### config.mk
export PLATFORM = asap7
export DESIGN_NAME = inst_fetch_controller_flat
export DESIGN_NICKNAME = d
export VERILOG_FILES = /design/src/rtl/inst_fetch_controller_if.sv /design/src/rtl/inst_fetch_controller.sv /design/src/flat_wrapper.sv
export SDC_FILE = /design/constraint.sdc
export NUM_CORES = 1
export LEC_CHECK = 0
export BUFFER_PORTS_ARGS = -buffer_cell BUFx2_ASAP7_75t_R
export CORE_MARGIN = 1.5
export CORE_UTILIZATION = 33
export CORNER = BC
export CTS_CLUSTER_DIAMETER = 25
export DETAILED_ROUTE_END_ITERATION = 6
export GPL_ROUTABILITY_DRIVEN = 0
export PLACE_DENSITY = 0.55
export SLEW_MARGIN = 40
export SYNTH_ARGS = -nofsm -noshare
export SYNTH_HDL_FRONTEND = slang
export SYNTH_SLANG_ARGS = --single-unit
### constraint.sdc
# times in ps, capacitances in fF
create_clock -name clk -period 400 [get_ports clk]
set_clock_uncertainty 20 [all_clocks]
set_input_delay 0 -clock clk [delete_from_list [all_inputs] [get_ports clk]]
set_output_delay 0 -clock clk [all_outputs]
set_load 0.5 [all_outputs]
### src/rtl/inst_fetch_controller_if.sv
// Fetch controller bus: instruction memory port, redirect input, decode
// stream and status outputs. The master side is the fetch controller.
interface inst_fetch_controller_if #(
  parameter int ADDR_W = 64
);
  logic              fetch_en;
  logic [ADDR_W-1:0] Inst_Address;
  logic [31:0]       Instruction;
  logic              redirect_valid;
  logic [ADDR_W-1:0] redirect_pc;
  logic              out_valid;
  logic              out_ready;
  logic [31:0]       out_inst;
  logic [ADDR_W-1:0] out_pc;
  logic              align_err;
  logic [31:0]       fetch_count;

  modport master (
    input  fetch_en,
    output Inst_Address,
    input  Instruction,
    input  redirect_valid,
    input  redirect_pc,
    output out_valid,
    input  out_ready,
    output out_inst,
    output out_pc,
    output align_err,
    output fetch_count
  );

  modport slave (
    output fetch_en,
    input  Inst_Address,
    output Instruction,
    output redirect_valid,
    output redirect_pc,
    input  out_valid,
    output out_ready,
    input  out_inst,
    input  out_pc,
    input  align_err,
    input  fetch_count
  );
endinterface

### src/rtl/inst_fetch_controller.sv
// Instruction fetch controller: owns the PC, reads one 32-bit word per cycle
// from a combinational instruction memory and queues {word, pc} in a 2-entry
// FIFO that feeds decode. The FIFO head lives in the out_inst/out_pc
// registers and a single second-entry register sits behind it. Redirects
// flush the FIFO and restart fetch; a misaligned redirect parks the block in
// ERROR until an aligned redirect arrives.
module inst_fetch_controller #(
  parameter int                ADDR_W   = 64,
  parameter logic [ADDR_W-1:0] RESET_PC = '0,
  parameter int                DEPTH    = 2
) (
  input  logic                   clk,
  input  logic                   reset,
  inst_fetch_controller_if.master bus
);

  localparam logic [1:0] IDLE  = 2'd0;
  localparam logic [1:0] FETCH = 2'd1;
  localparam logic [1:0] FULL  = 2'd2;
  localparam logic [1:0] ERROR = 2'd3;

  localparam logic [1:0] DEPTH_CNT = DEPTH[1:0];

  logic [ADDR_W-1:0] pc;
  logic [1:0]        state;
  logic [1:0]        state_next;
  logic [1:0]        count;
  logic [1:0]        count_next;
  logic [31:0]       head_inst;
  logic [ADDR_W-1:0] head_pc;
  logic [31:0]       second_inst;
  logic [ADDR_W-1:0] second_pc;
  logic [31:0]       fetch_count;
  logic              align_err;
  logic              push;
  logic              pop;
  logic              misaligned;

  assign bus.Inst_Address = pc;
  assign bus.out_valid    = (count != 2'd0);
  assign bus.out_inst     = head_inst;
  assign bus.out_pc       = head_pc;
  assign bus.align_err    = align_err;
  assign bus.fetch_count  = fetch_count;

  assign pop        = bus.out_valid & bus.out_ready;
  assign misaligned = (bus.redirect_pc[1:0] != 2'b00);

  // A word is pushed only while fetching with room, where a same-cycle pop
  // frees room in a full FIFO; a redirect suppresses the push.
  always_comb begin
    push = 1'b0;
    if (!bus.redirect_valid && bus.fetch_en &&
        (state == FETCH || state == FULL) &&
        (count != DEPTH_CNT || pop)) begin
      push = 1'b1;
    end
  end

  // Occupancy for next cycle; a redirect flushes everything.
  always_comb begin
    count_next = count;
    if (bus.redirect_valid) begin
      count_next = 2'd0;
    end else begin
      count_next = count + {1'b0, push} - {1'b0, pop};
    end
  end

  // Next-state decode with redirect taking priority over all other moves.
  always_comb begin
    state_next = state;
    if (bus.redirect_valid) begin
      if (misaligned) begin
        state_next = ERROR;
      end else if (bus.fetch_en) begin
        state_next = FETCH;
      end else begin
        state_next = IDLE;
      end
    end else begin
      case (state)
        IDLE: begin
          if (bus.fetch_en) state_next = FETCH;
        end
        FETCH: begin
          if (!bus.fetch_en) begin
            state_next = IDLE;
          end else if (count_next == DEPTH_CNT) begin
            state_next = FULL;
          end
        end
        FULL: begin
          if (pop) state_next = FETCH;
        end
        ERROR: begin
          state_next = ERROR;
        end
        default: state_next = IDLE;
      endcase
    end
  end

  // Control registers: PC, state, occupancy, alignment flag and pop counter.
  always_ff @(posedge clk or negedge reset) begin
    if (!reset) begin
      pc          <= RESET_PC;
      state       <= IDLE;
      count       <= 2'd0;
      align_err   <= 1'b0;
      fetch_count <= 32'd0;
    end else begin
      state <= state_next;
      count <= count_next;
      if (pop) begin
        fetch_count <= fetch_count + 32'd1;
      end
      if (bus.redirect_valid) begin
        pc        <= bus.redirect_pc;
        align_err <= misaligned;
      end else if (push) begin
        pc <= pc + ADDR_W'(4);
      end
    end
  end

  // FIFO data: the head register feeds decode directly, the second register
  // holds the next word and shifts forward when the head is consumed.
  always_ff @(posedge clk or negedge reset) begin
    if (!reset) begin
      head_inst   <= 32'd0;
      head_pc     <= '0;
      second_inst <= 32'd0;
      second_pc   <= '0;
    end else if (!bus.redirect_valid) begin
      if (push && (count == 2'd0 || (count == 2'd1 && pop))) begin
        head_inst <= bus.Instruction;
        head_pc   <= pc;
      end else if (pop && count == 2'd2) begin
        head_inst <= second_inst;
        head_pc   <= second_pc;
      end
      if (push && ((count == 2'd1 && !pop) || (count == 2'd2 && pop))) begin
        second_inst <= bus.Instruction;
        second_pc   <= pc;
      end
    end
  end

endmodule
### src/flat_wrapper.sv
// flat-port wrapper written by rule: the top's interface ports become plain ports
module inst_fetch_controller_flat 
#(
  parameter int                ADDR_W   = 64,
  parameter logic [ADDR_W-1:0] RESET_PC = '0,
  parameter int                DEPTH    = 2
)
  (clk, reset, bus_fetch_en, bus_Inst_Address, bus_Instruction, bus_redirect_valid, bus_redirect_pc, bus_out_valid, bus_out_ready, bus_out_inst, bus_out_pc, bus_align_err, bus_fetch_count);
  inst_fetch_controller_if #(.ADDR_W(ADDR_W)) bus_i ();
  input  logic clk;
  input  logic reset;
  input wire logic [$bits(bus_i.fetch_en)-1:0] bus_fetch_en;
  output wire logic [$bits(bus_i.Inst_Address)-1:0] bus_Inst_Address;
  input wire logic [$bits(bus_i.Instruction)-1:0] bus_Instruction;
  input wire logic [$bits(bus_i.redirect_valid)-1:0] bus_redirect_valid;
  input wire logic [$bits(bus_i.redirect_pc)-1:0] bus_redirect_pc;
  output wire logic [$bits(bus_i.out_valid)-1:0] bus_out_valid;
  input wire logic [$bits(bus_i.out_ready)-1:0] bus_out_ready;
  output wire logic [$bits(bus_i.out_inst)-1:0] bus_out_inst;
  output wire logic [$bits(bus_i.out_pc)-1:0] bus_out_pc;
  output wire logic [$bits(bus_i.align_err)-1:0] bus_align_err;
  output wire logic [$bits(bus_i.fetch_count)-1:0] bus_fetch_count;
  assign bus_i.fetch_en = bus_fetch_en;
  assign bus_Inst_Address = bus_i.Inst_Address;
  assign bus_i.Instruction = bus_Instruction;
  assign bus_i.redirect_valid = bus_redirect_valid;
  assign bus_i.redirect_pc = bus_redirect_pc;
  assign bus_out_valid = bus_i.out_valid;
  assign bus_i.out_ready = bus_out_ready;
  assign bus_out_inst = bus_i.out_inst;
  assign bus_out_pc = bus_i.out_pc;
  assign bus_align_err = bus_i.align_err;
  assign bus_fetch_count = bus_i.fetch_count;
  inst_fetch_controller #(.ADDR_W(ADDR_W), .RESET_PC(RESET_PC), .DEPTH(DEPTH)) u_core (.clk(clk), .reset(reset), .bus(bus_i));
endmodule
# Word level (Yosys, flattened, before mapping)
# Index checks and enable logic that the tools add are counted.
dict set report classes {
  eq_ne 10
  bitwise 2
  mux 16
  n_reduce_logical 23
  addsub 4
}
# operator count
set ops {}
lappend ops {{2-to-1 mux 64 bit} 4}
lappend ops {{adder 64 x 3 -> 64 bit (second input constant)} 1}
lappend ops {{2-to-1 mux 32 bit} 2}
lappend ops {{adder 32 x 1 -> 32 bit (second input constant)} 1}
lappend ops {{2-to-1 mux 2 bit} 7}
lappend ops {{== test 2 bit (second input constant)} 4}
lappend ops {{logical AND 1 bit} 8}
lappend ops {{case mux 2 bit (4 select lines)} 1}
lappend ops {{nonzero test 2 bit} 4}
lappend ops {{== test 2 x 1 -> 1 bit (second input constant)} 2}
lappend ops {{zero test 2 bit} 2}
lappend ops {{logical OR 1 bit} 4}
lappend ops {{inequality test 4 bit (second input constant)} 1}
lappend ops {{AND reduction 2 bit} 2}
lappend ops {{inequality test 3 x 2 -> 1 bit (second input constant)} 1}
lappend ops {{inequality test 3 bit (second input constant)} 1}
lappend ops {{AND reduction 3 bit} 1}
lappend ops {{adder 2 x 1 -> 2 bit} 1}
lappend ops {{zero test 1 bit} 2}
lappend ops {{2-to-1 mux 1 bit} 2}
lappend ops {{inequality test 2 bit (second input constant)} 1}
lappend ops {{subtractor 2 x 1 -> 2 bit} 1}
lappend ops {{AND 1 bit} 1}
lappend ops {{inverter 1 bit} 1}
dict set report totals {
  wordCells 64
  regBits 293
  in_bits 101
}

# Logic depth before layout (Yosys ltp)
dict set report logic_depth {
  ltp_word 13
  mapped_depth 9
}

# Least setup slack after synthesis
# No wires, ideal clock.
dict set report synth_timing {
  kind {reg2reg}
  startpoint {reg u_core.count[1]}
  endpoint {reg u_core.fetch_count[29] (netlist: u_core.bus.fetch_count[29])}
  setup_slack_ps 106.9
  synth_period_minus_slack_ps 293.1
  arrival_time_ps 257.9
  setup_time_ps 15.2
  stages_incl_launch_ff 7
  n_path_buf 0
  path_cell_list {DFFASRHQNx1 AND2x2 OR5x1 OR4x1 OR5x1 OR5x1 XNOR2x1}
}
dict set report synth_between {
  elab_chain_len 2
}
# element line_no
set synth_lines {}
lappend synth_lines {{from (decl)} inst_fetch_controller.sv:27} ;# logic [1:0] count;
lappend synth_lines {{from (signal assigned)} inst_fetch_controller.sv:114} ;# count <= count_next;
lappend synth_lines {{nonzero test 2 bit} inst_fetch_controller.sv:40} ;# assign bus.out_valid = (count != 2'd0);
lappend synth_lines {{AND 1 bit} inst_fetch_controller.sv:46} ;# assign pop = bus.out_valid & bus.out_ready;
lappend synth_lines {{to (signal assigned)} inst_fetch_controller.sv:116} ;# fetch_count <= fetch_count + 32'd1;
lappend synth_lines {{to (decl)} inst_fetch_controller.sv:33} ;# logic [31:0] fetch_count;
# Every way passes these cells.
# A chain may end at the register's enable or synchronous reset.

# Final worst setup path
dict set report layout_timing {
  startpoint {reg u_core.state[1]}
  endpoint {reg u_core.head_pc[33] (netlist: u_core.bus.out_pc[33])}
}
dict set report layout_between {
  elab_chain_len 8
  word_cells_on_any_way 10
  cone_classes {eq/ne: 2; mux: 2; reduce/logical: 6}
}
# element line_no
set layout_lines {}
lappend layout_lines {{from (decl)} inst_fetch_controller.sv:25} ;# logic [1:0] state;
lappend layout_lines {{from (signal assigned)} inst_fetch_controller.sv:113} ;# state <= state_next;
lappend layout_lines {{== test 2 x 1 -> 1 bit or == test 2 bit (tied branches)} inst_fetch_controller.sv:54} ;# (state == FETCH || state == FULL) &&
lappend layout_lines {{logical OR 1 bit *} inst_fetch_controller.sv:54}
lappend layout_lines {{logical AND 1 bit *} inst_fetch_controller.sv:53} ;# if (!bus.redirect_valid && bus.fetch_en &&
lappend layout_lines {{logical AND 1 bit *} inst_fetch_controller.sv:54}
lappend layout_lines {{2-to-1 mux 1 bit *} inst_fetch_controller.sv:53}
lappend layout_lines {{logical AND 1 bit *} inst_fetch_controller.sv:136} ;# if (push && (count == 2'd0 || (count == 2'd1 && pop))) begin
lappend layout_lines {{nonzero test 2 bit (no source line)} -}
lappend layout_lines {{AND reduction 2 bit (no source line)} -}
lappend layout_lines {{to (signal assigned)} inst_fetch_controller.sv:138} ;# head_pc <= pc;
lappend layout_lines {{to (signal assigned)} inst_fetch_controller.sv:141} ;# head_pc <= second_pc;
lappend layout_lines {{to (decl)} inst_fetch_controller.sv:30} ;# logic [ADDR_W-1:0] head_pc;
# Mark *: on every way between the ends. The rest lies on a longest branch, timed or not.

==> impl_metrics.py <==
metrics = {
    "detailed_routing": {
        "wl_mm": 6.660,
        "vias": 19860,
        "m2_length_mm": 2.490,
        "drc": 0,
        "drtPass1Iterations": 4,
        "m4_length_um": 628,
        "postRouteAntennaNets": 0,
        "dr_wl_m3_mm": 3.309,
        "viasPerCell": 6.695,
        "wl_per_cell_um": 2.245,
        "drt_iter0_drc": 531,
    },
    "logic_synthesis": {
        "ys_ff_latch": 293,
        "synth_area_um2": 221.7,
        "ys_seq_area_frac": 0.5011,
        "syn_inst": 1520,
        "ys_warn_count": 1,
        "avgSynthCellArea_um2": 0.1458,
        "netlist.area_leader.share": 0.5011,
        "synth.area.top_cells": "DFFASRHQNx1 (50%), AO21x1 (6.9%), OA211x2 (5.4%)",
        "synth_top_cell_by_area": "DFFASRHQNx1",
        "ys_types": 36,
    },
    "cells_and_area": {
        "final_net_count": 2820,
        "n_fill_cell": 3405,
        "area_growth_pct": 41.51,
        "drive_above_1_share": 0.4657,
        "design_area_um2": 313.7,
        "fin_cells": 2967,
        "finish.utilization": 0.4728,
        "multi_input_area_um2": 93.06,
        "layout.area.seq_um2": 111.1,
        "num_antenna_cells": 0,
    },
    "timing": {
        "worstMarginPinSlew_ps": 183.5,
        "fmaxAchievable_mhz": 2872,
        "min_period_over_period": 0.8704,
        "fin_crit_ps": 348.2,
        "setup_tns_ps": 0,
        "slew_headroom": 0.4265,
        "drv_slew": 0,
        "rsz0062_at_grt": "no",
        "hold_viol_final": 0,
        "setup_violations": 0,
    },
    "power": {
        "powerDensity_nw_per_um2": 11680,
        "power_leakage_nw": 164.7,
        "peakVddDrop_mv": 3.545,
    },
    "setup_path": {
        "cp_max_fo": 52,
        "crit_path_end_kind": "flop",
        "worstSetupStartpointType": "flop",
        "crit_required_ps": 442,
        "arrival_ps": 390,
        "worstSetupPathType": "reg -> reg",
    },
    "global_route": {
        "grt_pass1_wl_mm": 9.701,
        "grt_overflow": 0,
        "grt_usage": 0.08977,
        "grt_max_degree": 82,
        "grt_pass1_vias": 17210,
    },
    "placed_design": {
        "placed_area_um2": 257.8,
        "hpwl_mm": 4.496,
        "dp.cells": 2267,
        "port_buffers": 294,
    },
    "clocking": {
        "ctsHoldBuffers": 461,
        "htree_levels": 1,
        "clock_latency_ps": 70,
        "cts.clk_slew.worst_paths_ps": 14,
        "clockBufferDepth": 3,
        "cts_made_buffers": 18,
        "clock-sinks": 293,
        "cts_tree": "built",
        "root_buffer": "BUFx8",
        "cts_setup_buffers": 0,
    },
    "floorplan": {
        "design.die.area_um2": 836.2,
        "die_x_um": 28.92,
        "die_h_um": 28.92,
        "io-pin-count": 295,
        "num_rows": 95,
        "core_area_um2": 663.5,
        "start_util": 0.3341,
    },
    "hold_path": {
        "hp-class": "in -> reg",
    },
    "run": {
        "cap_viol_max_count": 0,
    },
    "outcome": {
        "status": "finished, final reports clean",
    },
}
## layer usage
layer,share of wire,track usage,vias up
M1,-,-,7275
M5,0.035,0.01924,0
M6,0,0,0
M2,0.37,0.2151,11040
M4,0.094,0.01725,229
M7,0,0,-
M3,0.50,0.1859,1316
## stage by stage
step	total power [W]	setup slack [ps]	hold slack, ps
2_1_floorplan	0.002234	106.9	-36.90
3_3_place_gp	0.002623	74.71	-10.22
3_5_place_dp	0.002631	73.70	-7.503
4_1_cts	0.003632	58.54	-59.87
5_1_grt	0.003792	50.27	-0.2399
6_report	0.003662	51.82	0.4504
## critical path, cell delays in order, from the launching register on
cell and delay [ps]:
DFFASRHQNx1 60, XNOR2x2 34, OR3x1 37, OR3x4 44
BUFx6f 19, OA211x2 54, AO21x1 17
## placed cells by master, fill, tap and decap left out, types with 15 or more instances in the layout
master       instances
TIEHIx1            293
OR3x1               51
OA211x2            103
NAND2x1            111
BUFx3               18
OA21x2              15
BUFx16f             16
DFFASRHQNx1        293
BUFx2              964
AO21x1             173
AO221x1             16
AOI21x1             94
INVx1              220
AND2x2              76
OR4x1               44
AO32x1              37
OR5x1               18
NOR2x1              60
XNOR2x2             32
## synth_stat cells (all sizes together)
cell / count
XNOR2: 34
AO22: 5
DFFASRHQN: 293
AO21: 174
AOI21: 94
OR3: 53
OA21: 15
TIEHI: 1
AND2: 77
AND4: 9
OR2: 14
INV: 221
OA211: 103
AND5: 1
NOR3: 9
OR4: 44
NAND2: 112
AO32: 37
NOR2: 60
AOI221: 2
AO221: 17
OA31: 1
AOI22: 1
AOI211: 3
OR5: 18
BUF: 103
AO222: 3
OAI21: 9
AND3: 7
## report_power, final
part | total [W] | internal, W | switching, W | leakage, nW
logic | 0.00118 | 0.000661 | 0.000517 | 122
clock network | 0.000867 | 0.000450 | 0.000417 | 6.68
registers | 0.00162 | 0.00142 | 0.000199 | 35.9
total | 0.00366 | 0.00253 | 0.00113 | 165
## final timing paths
check	startpoint	to	slack (ps)	cells past startpoint
worst max-delay path	u_core.state[1]	u_core.bus.out_pc[33]	52	6
worst min-delay path	bus_out_ready	u_core.bus.fetch_count[0]	0.5	7
worst max register to register	u_core.state[1]	u_core.bus.out_pc[33]	52	6
worst min register to register	u_core.bus.Inst_Address[61]	u_core.second_pc[61]	18	1
max in group asynchronous	reset	u_core.bus.fetch_count[17]	231	9
min in group asynchronous	reset	u_core.bus.Inst_Address[30]	10	8
## kinds of logic (layout without fill, tap and decap cells)
group                  after synthesis  in the layout  synth area share
XOR/XNOR                            34             34           0.02473
flip-flops                         293            293            0.5011
AND/OR/NAND/NOR                    404            404            0.1685
AO/OA/AOI/OAI                      464            464            0.2259
other                                1            293         0.0001973
buffers and inverters              324           1241           0.07966
## layout make-up
cell class | instances | area share
Multi-Input combinational cell | 902 | 0.2967
Tie cell | 293 | 0.04086
Clock inverter | 7 | 0.001952
Sequential cell | 293 | 0.3541
Timing Repair Buffer | 990 | 0.2333
Inverter | 221 | 0.03091
Tap cell | 238 | 0.02213
Clock buffer | 23 | 0.01999
## state kept, by name, indices dropped and copies added (netlist names)
register	cells
u_core.count	2
u_core.second_inst	32
u_core.bus.Inst_Address	64
u_core.bus.align_err	1
u_core.state	2
u_core.bus.out_pc	64
u_core.bus.out_inst	32
u_core.second_pc	64
u_core.bus.fetch_count	32
Note: power is estimated with default switching activity, not from simulation.
